<file path="config.mk">
export PLATFORM = asap7
export DESIGN_NAME = pc_stack_sequencer
export DESIGN_NICKNAME = d
export VERILOG_FILES = /design/src/rtl/pc_stack_sequencer.sv
export SDC_FILE = /design/constraint.sdc
export NUM_CORES = 1
export LEC_CHECK = 0
export ABC_AREA = 1
export BUFFER_PORTS_ARGS = -buffer_cell BUFx4_ASAP7_75t_R
export CORE_UTILIZATION = 25
export CORNER = WC
export DETAILED_ROUTE_END_ITERATION = 8
export GPL_TIMING_DRIVEN = 0
export SYNTH_ARGS = -nofsm -noshare
export SYNTH_HDL_FRONTEND = slang
export SYNTH_SLANG_ARGS = --single-unit
</file>
<file path="constraint.sdc">
# times in ps, capacitances in fF
create_clock -name clock -period 740 [get_ports clock]
set_input_delay 148 -clock clock [delete_from_list [all_inputs] [get_ports clock]]
set_output_delay 148 -clock clock [all_outputs]
set_load 5 [all_outputs]
</file>
<file path="src/rtl/pc_stack_sequencer.sv">
// pc_stack_sequencer: PC, fetch/execute phase, fetch register and call/return stack; STACK_CIRCULAR_EN makes overflow overwrite the oldest entry
module pc_stack_sequencer #(
  parameter int ADDR_W      = 12,
  parameter int INSTR_W     = 8,
  parameter int STACK_DEPTH = 4
) (
  input  logic                               clock,
  input  logic                               reset,
  input  logic                               en,
  input  logic [INSTR_W-1:0]                 rom_data,
  input  logic                               jump,
  input  logic                               call,
  input  logic                               ret,
  input  logic [ADDR_W-1:0]                  target,
  output logic [ADDR_W-1:0]                  pc,
  output logic                               phase,
  output logic [INSTR_W-1:0]                 instr_q,
  output logic [$clog2(STACK_DEPTH+1)-1:0]   depth,
  output logic                               stack_full,
  output logic                               stack_empty,
  output logic                               stack_err
);
  localparam int DW = $clog2(STACK_DEPTH + 1);
  localparam int PW = $clog2(STACK_DEPTH);
  typedef enum logic {FETCH = 1'b0, EXEC = 1'b1} state_t;
  state_t state, state_n;
  logic [ADDR_W-1:0] stk [STACK_DEPTH];
  logic [PW-1:0] wp, wp_n, wp_inc, wp_dec;
  logic [ADDR_W-1:0] pc_n;
  logic [INSTR_W-1:0] instr_n;
  logic [DW-1:0] depth_n;
  logic err_n, fetch, exec, do_ret, do_call, do_jump, pop, push, underflow, overflow;
  assign phase       = state == EXEC;
  assign stack_full  = depth == DW'(STACK_DEPTH);
  assign stack_empty = depth == '0;
  // wp is the next free slot; when full it also addresses the oldest entry
  assign wp_inc = (wp == PW'(STACK_DEPTH - 1)) ? '0 : wp + 1'b1;
  assign wp_dec = (wp == '0) ? PW'(STACK_DEPTH - 1) : wp - 1'b1;
  always_comb begin
    fetch     = en && state == FETCH;
    exec      = en && state == EXEC;
    do_ret    = exec && ret;
    do_call   = exec && call && !ret;
    do_jump   = exec && jump && !call && !ret;
    pop       = do_ret && !stack_empty;
    underflow = do_ret && stack_empty;
`ifdef STACK_CIRCULAR_EN
    push      = do_call;
    overflow  = 1'b0;
`else
    push      = do_call && !stack_full;
    overflow  = do_call && stack_full;
`endif
    state_n   = en ? (state == FETCH ? EXEC : FETCH) : state;
    instr_n   = fetch ? rom_data : instr_q;
    pc_n      = fetch ? pc + 1'b1 : pop ? stk[wp_dec] : (push || do_jump) ? target : pc;
    depth_n   = pop ? depth - 1'b1 : (push && !stack_full) ? depth + 1'b1 : depth;
    wp_n      = pop ? wp_dec : push ? wp_inc : wp;
    err_n     = stack_err || underflow || overflow;
  end
  always_ff @(posedge clock or negedge reset) begin
    if (!reset) begin
      state     <= FETCH;
      pc        <= '0;
      instr_q   <= '0;
      depth     <= '0;
      wp        <= '0;
      stack_err <= 1'b0;
    end else begin
      state     <= state_n;
      pc        <= pc_n;
      instr_q   <= instr_n;
      depth     <= depth_n;
      wp        <= wp_n;
      stack_err <= err_n;
    end
  end
  always_ff @(posedge clock) begin
    if (reset && push) stk[wp] <= pc;
  end
endmodule

</file>
# ---- Word level (Yosys, flattened, before mapping)
# Memories as Yosys holds them, arrays and structs flattened.
# Cells that the tools add are included.
dict set report classes {
  add_sub_neg 5
  mul 0
  div 0
  magnitude_cmp 0
  n_eq_ne 2
  shifts 0
  muxes 12
  bitwise 1
  n_reduce_logical 26
}
# operator count
set op_table {}
lappend op_table {{2-to-1 mux 12 bit} 3}
lappend op_table {{logical AND 1 bit} 14}
lappend op_table {{adder 12 x 1 -> 12 bit (second input constant)} 1}
lappend op_table {{2-to-1 mux 2 bit} 4}
lappend op_table {{2-to-1 mux 3 bit} 2}
lappend op_table {{zero test 1 bit} 4}
lappend op_table {{nonzero test 2 bit} 2}
lappend op_table {{adder 3 x 1 -> 3 bit (second input constant)} 1}
lappend op_table {{== test 3 bit (second input constant)} 1}
lappend op_table {{zero test 3 bit} 1}
lappend op_table {{logical OR 1 bit} 3}
lappend op_table {{2-to-1 mux 1 bit} 3}
lappend op_table {{nonzero test 3 bit} 1}
lappend op_table {{subtractor 3 x 1 -> 3 bit (second input constant)} 1}
lappend op_table {{adder 2 x 1 -> 2 bit (second input constant)} 1}
lappend op_table {{== test 2 bit (second input constant)} 1}
lappend op_table {{zero test 2 bit} 1}
lappend op_table {{subtractor 2 x 1 -> 2 bit (second input constant)} 1}
lappend op_table {{NOT 1 bit} 1}
dict set report totals {
  reg_bits 27
  latch_bits 0
  mem_bits_rw 48
  rom_bits 0
  input_bits 26
  word_cells 53
  mem_count 1
}
# memory words width read_ports rd_ports_with_merged_regs write_ports line_no
set memory_table {}
lappend memory_table {stk 4 12 1 0 1 27} ;# logic [ADDR_W-1:0] stk [STACK_DEPTH];

# ---- Logic depth before layout (Yosys ltp)
# Gate-level depths: netlist (run 1).
dict set report depth {
  depth_word 8
  mapped_depth 9
  mapped_depth_nobuf 8
}

# ---- Worst setup path before layout (run 1)
# No wires, ideal clock.
dict set report synth_path {
  kind {input-to-reg}
  start {input port call}
  end {memory stk[0][10]}
  arrival_ps 420.8
  t_required_ps 711.8
  slack_ps 290.9
  path_stages 9
  path_cell_list {INVx1 > NOR2x1 > NAND2x1 > NOR2x2 > NAND2x2 > NOR2x2 > BUFx12f > NAND2x1 > OA21x2}
}
dict set report synth_via {
  elab_chain_cells 6
}
# element line_no
set synth_rtl {}
lappend synth_rtl {{start: declaration} 12} ;# input logic call,
lappend synth_rtl {{logical AND 1 bit (2 in a row)} 43} ;# do_call = exec && call && !ret;
lappend synth_rtl {{logical AND 1 bit} 51} ;# push = do_call && !stack_full;
lappend synth_rtl {{logical AND 1 bit} 79} ;# if (reset && push) stk[wp] <= pc;
lappend synth_rtl {{2-to-1 mux 1 bit} 79}
lappend synth_rtl {{2-to-1 mux 1 bit (not written as such)} 79}
lappend synth_rtl {{end: declaration} 27}
# Every way passes these cells.

# ---- Final worst setup path (run 1)
dict set report layout_path {
  start {register depth[0]}
  end {output port stack_full}
}
dict set report layout_via {
  elab_chain_cells 1
}
# element line_no
set layout_rtl {}
lappend layout_rtl {{start: declaration} 18} ;# output logic [$clog2(STACK_DEPTH+1)-1:0] depth,
lappend layout_rtl {{start signal: assignment} 73} ;# depth <= depth_n;
lappend layout_rtl {{== test 3 bit} 34} ;# assign stack_full = depth == DW'(STACK_DEPTH);
lappend layout_rtl {{end: declaration} 19} ;# output logic stack_full,
# Every way passes these cells.

==> impl_results.md, run 1 <==
- Status: completed
- DRC: 0
- Slew @ Worst Pin: 188 ps
- Worst setup EP type: output port
- YS warnings: 1
- Psw: 0.243 mW
- Leak: 804 nW
- Detailed placer's ending HPWL: 975 microns
- Critical path class: reg -> out
- Initial Utilization: between 20% and 30%
- Hold Buf Count CTS: 0
- Final worst slack: 223 ps
- Switch share: about two fifths
- Fin area: 74.4 sq um
- Max-cap violations: 0
- Critical Path RT: 592 ps
- Die height: 17.9 microns
- Clock Pin Slew Worst Setup and Hold Paths: 37 ps
- Sequential area share after synthesis: 38.5%
- CP startpoint kind: flip-flop
- Hold WC Path Type: in -> async
- WL/cell: 1.91 microns
- Detail-routed via count per cell: 6.07
- Internal Power: 0.338 mW
- Worst R2R Path Depth: 9
- Multi-input logic area: 31.4 sq um
- Power Density: 7810 nW/um^2
- DRT M2 WL: between 500 and 600 microns
- Layout area overhead: 18.4%
- Detail Route Antenna Nets: 0
- Die Footprint: 319 sq um
- Register area: approximately 24 sq um
- Final Power: 0.581 mW
- Normalized max-slew margin: 41.4%
- Share of layout cells above drive strength 1: 31.5%
- Fillers: 1136
- # setup viols final: 0
- CTS tree: done
- Final core occ: between 30 and 40%
- Max-slew violation count: 0
- Max VDD drop: roughly 1.4 mV
- Nets: 590
- Vias: ~4200
- M3 Wirelength: 633 microns
- Fmax: 1930 MHz
- Syn avg cell area: 0.132 sq um
- Fin crit period: 517 ps
- Flops & latches, synth: 75
- Total negative setup slack: 0 ps
- Comb power frac: 55.0%
- DP Worst Slack: 216 ps
- GRT Residual Overflow: 0
- Area after DPL: 72.7 sq um
- Crit-path max FO: 4
- DRT iter0 DRCs: 62
- Vias in the first global route: 3742
- Die W: 17.9 microns
- WL M4: 83 microns
- First-pass GRT wire length: about 2000 microns
- PortBufs: 52
- Row cnt: between 50 and 60
- N_diodes: 0
- First-pass DRT Iterations: 3
- RSZ-0062 raised after global routing: false
- Final hold violation count: 0
- Netlist cell types: 32
- R2r startpoint: depth[0]
- Core area: about 250 sq um
- Clock sinks: 75
- CTS resizes: 0
- Sequential share of power: about a third
- Pin count of the biggest net entering global routing: 29
- Fin Clk Skew: 6.46 ps
- Skew-Pair Late Insertion Delay: 94 ps
- Io pins: 53
- Period utilisation layout: between 60% and 70%
- Post-Syn Instances: 475
- Post-CTS setup buffers: 0
- Gr usage total: 5.14%
- CTS Buffer Depth: 2
- Clock Power Share: 10.9%
- Reg-to-Reg End: pc[6]
- Mapped cell area: 62.9 sq um
- TritonCTS buffer count: 9
- Gpl congestion: ~0.52
- CTS root buf: BUFx4
- Routed wire length: roughly 1300 microns
- Worst reg2reg setup slack: 274 ps
- Worst EP arrival: 369 ps
- H-tree Lvls: 3
-- cell families after synthesis --
kind of cell           after synthesis  synth area share [%]
AND/OR/NAND/NOR                    153                  23.8
AO/OA/AOI/OAI                      135                  24.4
buffers and inverters              104                  11.4
flip-flops                          75                  38.5
XOR/XNOR                             7                  1.79
other                                1                0.0696
-- sequential cells by signal (all words and copies together) (netlist names) --
name / cells
phase: 1
depth: 3
pc: 12
stk: 48
stack_err: 1
instr_q: 8
wp: 2
-- cells in the final DEF, fill, tap and decap left out, types with 2 or more instances in the layout --
cell / instances
NAND2x1: 75
INVx1: 65
BUFx4: 61
DFFHQNx1: 48
OA21x2: 45
NOR2x1: 29
OAI21x1: 27
DFFASRHQNx1: 27
TIEHIx1: 27
AOI21x1: 25
AND3x1: 23
AOI22x1: 16
AO21x1: 15
INVx2: 9
BUFx6f: 9
NOR2x2: 9
NAND3x1: 9
BUFx2: 7
BUFx3: 6
XOR2x2: 6
BUFx4f: 5
BUFx12f: 4
OA22x2: 4
NAND2x2: 3
INVx3: 3
NOR3x1: 2
OAI22x1: 2
-- power by group through the flow --
stage               Sequential, mW  Clock (mW)  Combinational [mW]
CTS                          0.199      0.0646               0.322
global placement             0.202           0               0.321
floorplan                    0.200           0               0.260
finish                       0.198      0.0631               0.320
detailed placement           0.202           0               0.320
global route                 0.201      0.0677               0.336
-- worst max-delay path by stage --
| stage | start | endpoint | slack [ps] | cells past startpoint |
|---|---|---|---|---|
| 4_1_cts | depth[0] | stack_full | 215 | 3 |
| 2_1_floorplan | call | stk[0][10] | 291 | 9 |
| 6_report | depth[0] | stack_full | 223 | 3 |
| 5_1_grt | depth[0] | stack_full | 200 | 3 |
| 3_3_place_gp | call | stk[2][10] | 218 | 10 |
| 3_5_place_dp | call | stk[2][10] | 216 | 10 |
-- stage by stage --
stage	cells	hold slack (ps)
2_1_floorplan	501	73.5
3_3_place_gp	669	75.0
3_5_place_dp	669	76.1
4_1_cts	685	64.1
5_1_grt	685	55.5
6_report	685	64.4
-- synth_stat cells (all sizes together) --
cell       instances  area [sq um]
TIEHI              1        0.0437
DFFASRHQN         27          10.2
BUF               29          3.75
NAND3              9          1.44
XNOR2              1         0.160
OR2                1        0.0875
INV               75          3.44
NOR2              38          3.85
OAI21             27          3.15
AO221              1         0.160
NAND2             78          7.00
AOI22             16          2.33
XOR2               6         0.962
AND3              23          2.01
OAI22              2         0.292
AND2               2         0.233
AO21              15          1.31
OA22               4         0.583
NOR3               2         0.321
AOI21             25          2.92
OA21              45          4.59
DFFHQN            48          14.0
-- final cells by class --
cell class / instances / share of cell area [%]
multi-input combinational: 295 / 42.2
sequential: 75 / 32.6
timing repair buffer: 52 / 7.13
buffer: 29 / 5.04
inverter: 75 / 4.62
tap: 116 / 4.55
clock buffer: 13 / 1.98
tie: 27 / 1.59
clock inverter: 3 / 0.333
-- worst max-delay path, cell delays in order, from the launching register on --
cell         delay [ps]
DFFASRHQNx1         127
NAND2x2              56
NOR2x2               33
BUFx4                58
-- layer usage --
metal / vias to the layer above / part of all wire [%] / GRT usage, %
M7: - / 0 / 0
M6: 0 / 0 / 0
M5: 0 / 2.7 / 1.71
M4: 36 / 6.4 / 1.57
M3: 169 / 48 / 9.85
M2: 2288 / 42 / 12.1
M1: 1667 / - / -
(Power assumes the default switching activity.)
==> run 2: changes to the inputs <==
clock period = 440 ps   (was 740 ps; I/O delays follow)
==> impl_results.md, run 2 (synthesized netlist as in run 1, its figures left out) <==
- Status: completed
- Critical Path RT: 352 ps (-240 ps)
- Period utilisation layout: 96.2%
- Initial Utilization: 25.4% (unchanged)
- CTS root buf: BUFx4
- M3 Wirelength: 631 microns (-0.32%)
- GRT Residual Overflow: 0 (unchanged)
- WL/cell: 1.86 microns (-2.5%)
- Fin Clk Skew: 7.00 ps (+0.544 ps)
- Cell Count, Final, Fillers Out: 701 (+2.3%)
- Power Density: 13200 nW/um^2 (+69%)
- Fmax: approximately 2400 MHz
- R2r startpoint: phase
- First-pass GRT wire length: 1990 microns (-2.1%)
- Detail-routed via count per cell: 6.02 (-0.80%)
- DRT iter0 DRCs: 37 (-40%)
- Commonest cells after routing, fill and taps aside: NAND2x1 (75), INVx1 (64), BUFx4 (60)
- Vias: 4223 (+1.5%)
- Max-slew violation count: 0 (unchanged)
- # setup viols final: 0 (unchanged)
- Final core occ: 30.8% (+0.76 points)
- Worst reg2reg setup slack: 18 ps (-256 ps)
- Worst EP arrival: 336 ps (-34 ps)
- Clock Pin Slew Worst Setup and Hold Paths: 36 ps (about the same)
- DRC: 0 (unchanged)
- CTS tree: done
- Final worst slack: 16.5 ps (-206 ps)
- Max-cap violations: 0 (unchanged)
- Routed wire length: 1300 microns (-0.23%)
- Critical path class: reg -> out
- CTS Buffer Depth: 2 (unchanged)
- Worst setup EP type: output port
- Commonest non-fill, non-tap cell in the layout: NAND2x1
- Crit-path max FO: 4 (unchanged)
- Clock sinks: 75 (unchanged)
- Die Footprint: 319 sq um (unchanged)
- Skew-Pair Late Insertion Delay: 95 ps (about the same)
- Hold WC Path Type: in -> async
- Nets: 606 (+2.7%)
- Fillers: 1127 (-0.79%)
- Worst R2R Path Depth: 10 (+1)
- Core area: 248 sq um (unchanged)
- Max VDD drop: 2.40 mV (+75%)
- Leak: 850 nW (+5.7%)
- Die W: 17.9 microns (unchanged)
- Fin crit period: 423 ps
- CP startpoint kind: flip-flop
- Final hold violation count: 0 (unchanged)
- H-tree Lvls: 3 (unchanged)
- DP Worst Slack: -24.6 ps (-241 ps)
- Hold Buf Count CTS: 0 (unchanged)
- DRT M2 WL: 553 microns (-0.18%)
- First-pass DRT Iterations: 3 (unchanged)
- PortBufs: 52 (unchanged)
- Max FFs per register: 48 (unchanged)
- Gpl congestion: 0.534 (+2.8%)
- Placed cells: 669 (unchanged)
- Top Registers: stk (48), pc (12), instr_q (8)
- Io pins: 53 (unchanged)
- Layout area overhead: 21.4%
- Worst setup path end: stack_empty
- Share of layout cells above drive strength 1: 33.7% (+2.2 points)
- Detailed placer's ending HPWL: 978 microns (+0.29%)
- N_diodes: 0 (unchanged)
- Vias in the first global route: 3830 (+2.4%)
- Reg-to-Reg End: pc[6]
- Normalized max-slew margin: 43.1% (+1.6 points)
- Critical path origin: depth[2]
- Gr usage total: 5.02% (-0.12 points)
- Biggest register: stk
- Final Power: 1.01 mW (+73%)
- WL M4: 86 microns (+3.6%)
- Pin count of the biggest net entering global routing: 29 (unchanged)
- Slew @ Worst Pin: 182 ps (-5.28 ps)
- Die height: 17.9 microns (unchanged)
- Detail Route Antenna Nets: 0 (unchanged)
- TritonCTS buffer count: 9 (unchanged)
- Row cnt: 58 (unchanged)
[run 2: cell types whose count changed in the layout (fill, tap and decap cells not counted), sizes merged]
| cell | delta |
|---|---|
| BUF | +17 |
| INV | -1 |
[run 2: final cells by class]
| type | count | area (sq um) | area share [%] |
|---|---|---|---|
| inverters | 75 | 3.47 | 4.55 |
| well taps | 116 | 3.38 | 4.43 |
| flip-flops and latches | 75 | 24.2 | 31.8 |
| multi-input cells | 295 | 31.5 | 41.3 |
| clock inverters | 2 | 0.146 | 0.191 |
| tie cells | 27 | 1.18 | 1.55 |
| plain buffers | 29 | 3.86 | 5.06 |
| repair buffers | 68 | 6.59 | 8.64 |
| clock buffers | 14 | 1.91 | 2.50 |
[run 2: worst min path at each step]
stage                     startpoint   endpoint  depth (start not counted)
after global placement     stk[2][3]  stk[2][3]                          1
after CTS                      reset   depth[0]                          1
after floorplan                reset   depth[0]                          0
after global routing           reset   depth[1]                          1
final                          reset   depth[0]                          1
after detailed placement   stk[2][3]  stk[2][3]                          1
[run 2: critical path, stage by stage, from the launching register on]
cell	delay, ps
DFFASRHQNx1	127
INVx2	32
NOR2x2	29
BUFx4	53
[run 2: per-layer routing]
layer | track usage (%) | share of wire, % | vias to the layer above
M5 | 1.51 | 2.4 | 0
M7 | 0 | 0 | -
M6 | 0 | 0 | 0
M4 | 1.75 | 6.6 | 36
M1 | - | - | 1698
M3 | 9.79 | 48 | 156
M2 | 11.5 | 42 | 2333
[run 2: per-stage QoR]
| step | TNS (ps) | hold WS [ps] | cell area, sq um |
|---|---|---|---|
| 5_1_grt | -2.40 | 2.70 | 76.3 |
| 4_1_cts | 0 | 6.36 | 75.1 |
| 3_3_place_gp | -465 | 74.8 | 72.8 |
| 3_5_place_dp | -508 | 76.2 | 72.8 |
| 6_report | 0 | 7.11 | 76.3 |
| 2_1_floorplan | 0 | 59.8 | 64.1 |
[run 2: where the power goes]
part	switching, mW	internal [mW]
clock network	0.0565	0.0663
registers	0.0359	0.295
logic	0.318	0.233
total	0.411	0.595
[run 2: timing repair]
item                                    in CTS  in global routing
endpoints found under the setup margin      53                 34
pin swaps                                    0                  4
setup buffers                                3                 13
gates resized for setup                      2                  5
==> run 3: changes to the inputs <==
ABC_AREA = not set   (was 1)
==> impl_results.md, run 3 <==
- Status: finished with violations
- Violated checks: negative setup slack
- Clock sinks: 75 (unchanged)
- Worst setup path end: pc[11]
- Post-synthesis compound-gate area fraction: 24.3% (-0.079 points)
- WL/cell: 2.08 microns (+12%)
- Critical path class: reg -> reg
- Register area: 24.2 sq um (unchanged)
- Fmax: 2200 MHz (-6.6%)
- Adder-Cell Fraction of Synth Area: 0% (unchanged)
- WL M4: 141 microns (+64%)
- Mapped cell area: 59.3 sq um (-5.7%)
- Slew @ Worst Pin: 125 ps (-57.7 ps)
- Hold WC Path Type: in -> async
- Total negative setup slack: -40.3 ps (-40.3 ps)
- Post-Syn Instances: 454 (-4.4%)
- Worst setup EP type: flip-flop
- Fin crit period: 454 ps (+30.0 ps)
- Synth cell count leaders: INVx1 (56), NAND2x1 (50), DFFHQNx1 (48)
- Vias in the first global route: 4147 (+8.3%)
- Detail Route Antenna Nets: 0 (unchanged)
- GRT Residual Overflow: 0 (unchanged)
- Max-cap violations: 0 (unchanged)
- Worst R2R Path Depth: 7 (-3)
- Die height: 17.4 microns (-2.6%)
- Period utilisation layout: 103% (+6.8 points)
- CTS root buf: BUFx4
- CTS tree: done
- Share of layout cells above drive strength 1: 45.2% (+11 points)
- CP startpoint kind: flip-flop
- DP Worst Slack: -65.1 ps (-40.5 ps)
- Gr usage total: 5.73% (+0.71 points)
- Detail-routed via count per cell: 6.60 (+9.5%)
- Hold Buf Count CTS: 0 (unchanged)
- Final worst slack: -13.5 ps (-30.0 ps)
- Syn avg cell area: 0.131 sq um (-1.3%)
- Leak: 887 nW (+4.4%)
- Biggest register: stk
- M3 Wirelength: 721 microns (+14%)
- RSZ-0062 raised after global routing: true
- Placed cells: 643 (-3.9%)
- Row cnt: 56 (-3.4%)
- R2r startpoint: pc[5]
- Commonest non-fill, non-tap cell in the layout: BUFx4
- Post-synth top area share: 23.6% (+1.3 points)
- Gpl congestion: 0.551 (+3.1%)
- Yosys top cell by area: DFFHQNx1
- TritonCTS buffer count: 9 (unchanged)
- Nets: 599 (-1.2%)
- Max VDD drop: 2.45 mV (+2.2%)
- YS warnings: 1 (unchanged)
- Worst reg2reg setup slack: -14 ps (-31 ps)
- N_diodes: 0 (unchanged)
- DRT iter0 DRCs: 81 (+120%)
- Power Density: 12600 nW/um^2 (-4.1%)
- Core area: 232 sq um (-6.4%)
- Die Footprint: 303 sq um (-5.1%)
- PortBufs: 51 (-1.9%)
- Simple-gate share of the synthesized area: 22.3% (-1.5 points)
- First-pass GRT wire length: 2170 microns (+8.9%)
- Synth top area cells: DFFHQNx1 (24%), DFFASRHQNx1 (17%), NAND2x1 (7.4%)
- Final hold violation count: 0 (unchanged)
- Critical Path RT: 506 ps (+154 ps)
- Pin count of the biggest net entering global routing: 33 (+14%)
- Io pins: 53 (unchanged)
- Fillers: 1071 (-5.0%)
- Normalized max-slew margin: 61.1% (+18 points)
- Critical path origin: pc[5]
- Top Registers: stk (48), pc (12), instr_q (8)
- Skew-Pair Late Insertion Delay: 95 ps (about the same)
- Flops & latches, synth: 75 (unchanged)
- CTS Buffer Depth: 2 (unchanged)
- Crit-path max FO: 7 (+3)
- Worst EP arrival: 520 ps (+184 ps)
- Max-slew violation count: 0 (unchanged)
- Clock Pin Slew Worst Setup and Hold Paths: 39 ps (+3 ps)
- Reg-to-Reg End: pc[11]
- Die W: 17.4 microns (-2.6%)
- Detailed placer's ending HPWL: 1050 microns (+7.7%)
- Sequential area share after synthesis: 40.9% (+2.3 points)
- Routed wire length: 1440 microns (+10%)
- WHS: 5.77 ps (-1.34 ps)
- Netlist cell types: 37 (+16%)
- DRC: 0 (unchanged)
- Final Power: 0.946 mW (-6.0%)
- Commonest cells after routing, fill and taps aside: BUFx4 (57), INVx1 (51), NAND2x1 (49)
- Cell Count, Final, Fillers Out: 690 (-1.6%)
- First-pass DRT Iterations: 4 (+1)
- Multi-input logic area: 29.1 sq um (-7.7%)
- Initial Utilization: 25.6% (+0.20 points)
- # setup viols final: 4 (+4)
- Layout area overhead: 26.1%
- Fin Clk Skew: 6.77 ps (-0.234 ps)
- Max FFs per register: 48 (unchanged)
- Post-synth top flop: DFFHQNx1
- H-tree Lvls: 3 (unchanged)
- XOR/XNOR share of the synthesized area: 1.62% (-0.16 points)
- Async S/R FF share, synth: 36.0% (unchanged)
- Largest family of logic cells by synthesized area: compound AO/OA/AOI/OAI gates
- Highest metal used: M5
- Top-count cell post-synth: INVx1
- Vias: 4551 (+7.8%)
- DRT M2 WL: 538 microns (-2.7%)
-- run 3: cell types whose count changed after synthesis, moves of 10 or more --
cell,previous run,this run
AND2x2,1,28
OA211x2,0,27
NAND2x1,75,50
OAI21x1,27,2
BUFx2,7,27
OR3x1,0,20
NOR2x1,29,12
AOI22x1,16,0
AND3x1,23,12
OA21x2,45,35
-- run 3: metal layers --
metal,vias to the layer above,global-route usage [%]
M1,1730,-
M2,2532,12.4
M3,254,11.7
M4,35,2.24
M5,0,1.55
M6,0,0
M7,-,0
-- run 3: kinds of logic (layout without fill, tap and decap cells) --
kind of cell	after synthesis	in the layout
DFF	75	75
buffers and inverters	99	197
and+or+nand+nor	143	143
xor gates and xnor gates	6	6
other	1	27
AOI/OAI and AO/OA	130	130
-- run 3: cell type report --
| cell class | count | share of cell area, % |
|---|---|---|
| inverter | 58 | 3.63 |
| tap | 112 | 4.37 |
| buffer | 34 | 5.05 |
| clock buffer | 13 | 2.16 |
| clock inverter | 3 | 0.332 |
| tie | 27 | 1.58 |
| sequential | 75 | 32.4 |
| multi-input combinational | 279 | 38.9 |
| timing repair buffer | 89 | 11.5 |
-- run 3: timing repair --
action                                  4_1_cts  5_1_grt
gates resized for setup                      22       18
setup buffers                                28        9
endpoints found under the setup margin       57       41
cloned                                        0        1
pin swaps                                    14        6
-- run 3: through the flow --
| step | area (sq um) | util [%] |
|---|---|---|
| 6_report | 74.8 | 32.2 |
| 3_3_place_gp | 69.6 | 30.0 |
| 2_1_floorplan | 61.2 | - |
| 4_1_cts | 74.0 | 31.9 |
| 5_1_grt | 74.8 | 32.2 |
| 3_5_place_dp | 69.6 | 30.0 |
-- run 3: worst min path at each step --
stage / start / to / slack, ps
5_1_grt: reset / instr_q[2] / 3
6_report: reset / instr_q[2] / 6
2_1_floorplan: reset / depth[0] / 60
4_1_cts: reset / instr_q[2] / 8
3_5_place_dp: stk[1][11] / stk[1][11] / 77
3_3_place_gp: stk[1][11] / stk[1][11] / 76
-- run 3: worst max-delay path: stages (launching register included) --
cell,delay (ps)
DFFASRHQNx1,98
BUFx6f,38
OR4x2,72
OR4x1,71
BUFx3,39
OR4x1,56
OAI21x1,14
AO22x1,36
-- run 3: report_power, final --
part | switching, mW | internal [mW]
Combinational | 0.250 | 0.247
Clock | 0.0590 | 0.0559
Sequential | 0.0424 | 0.290
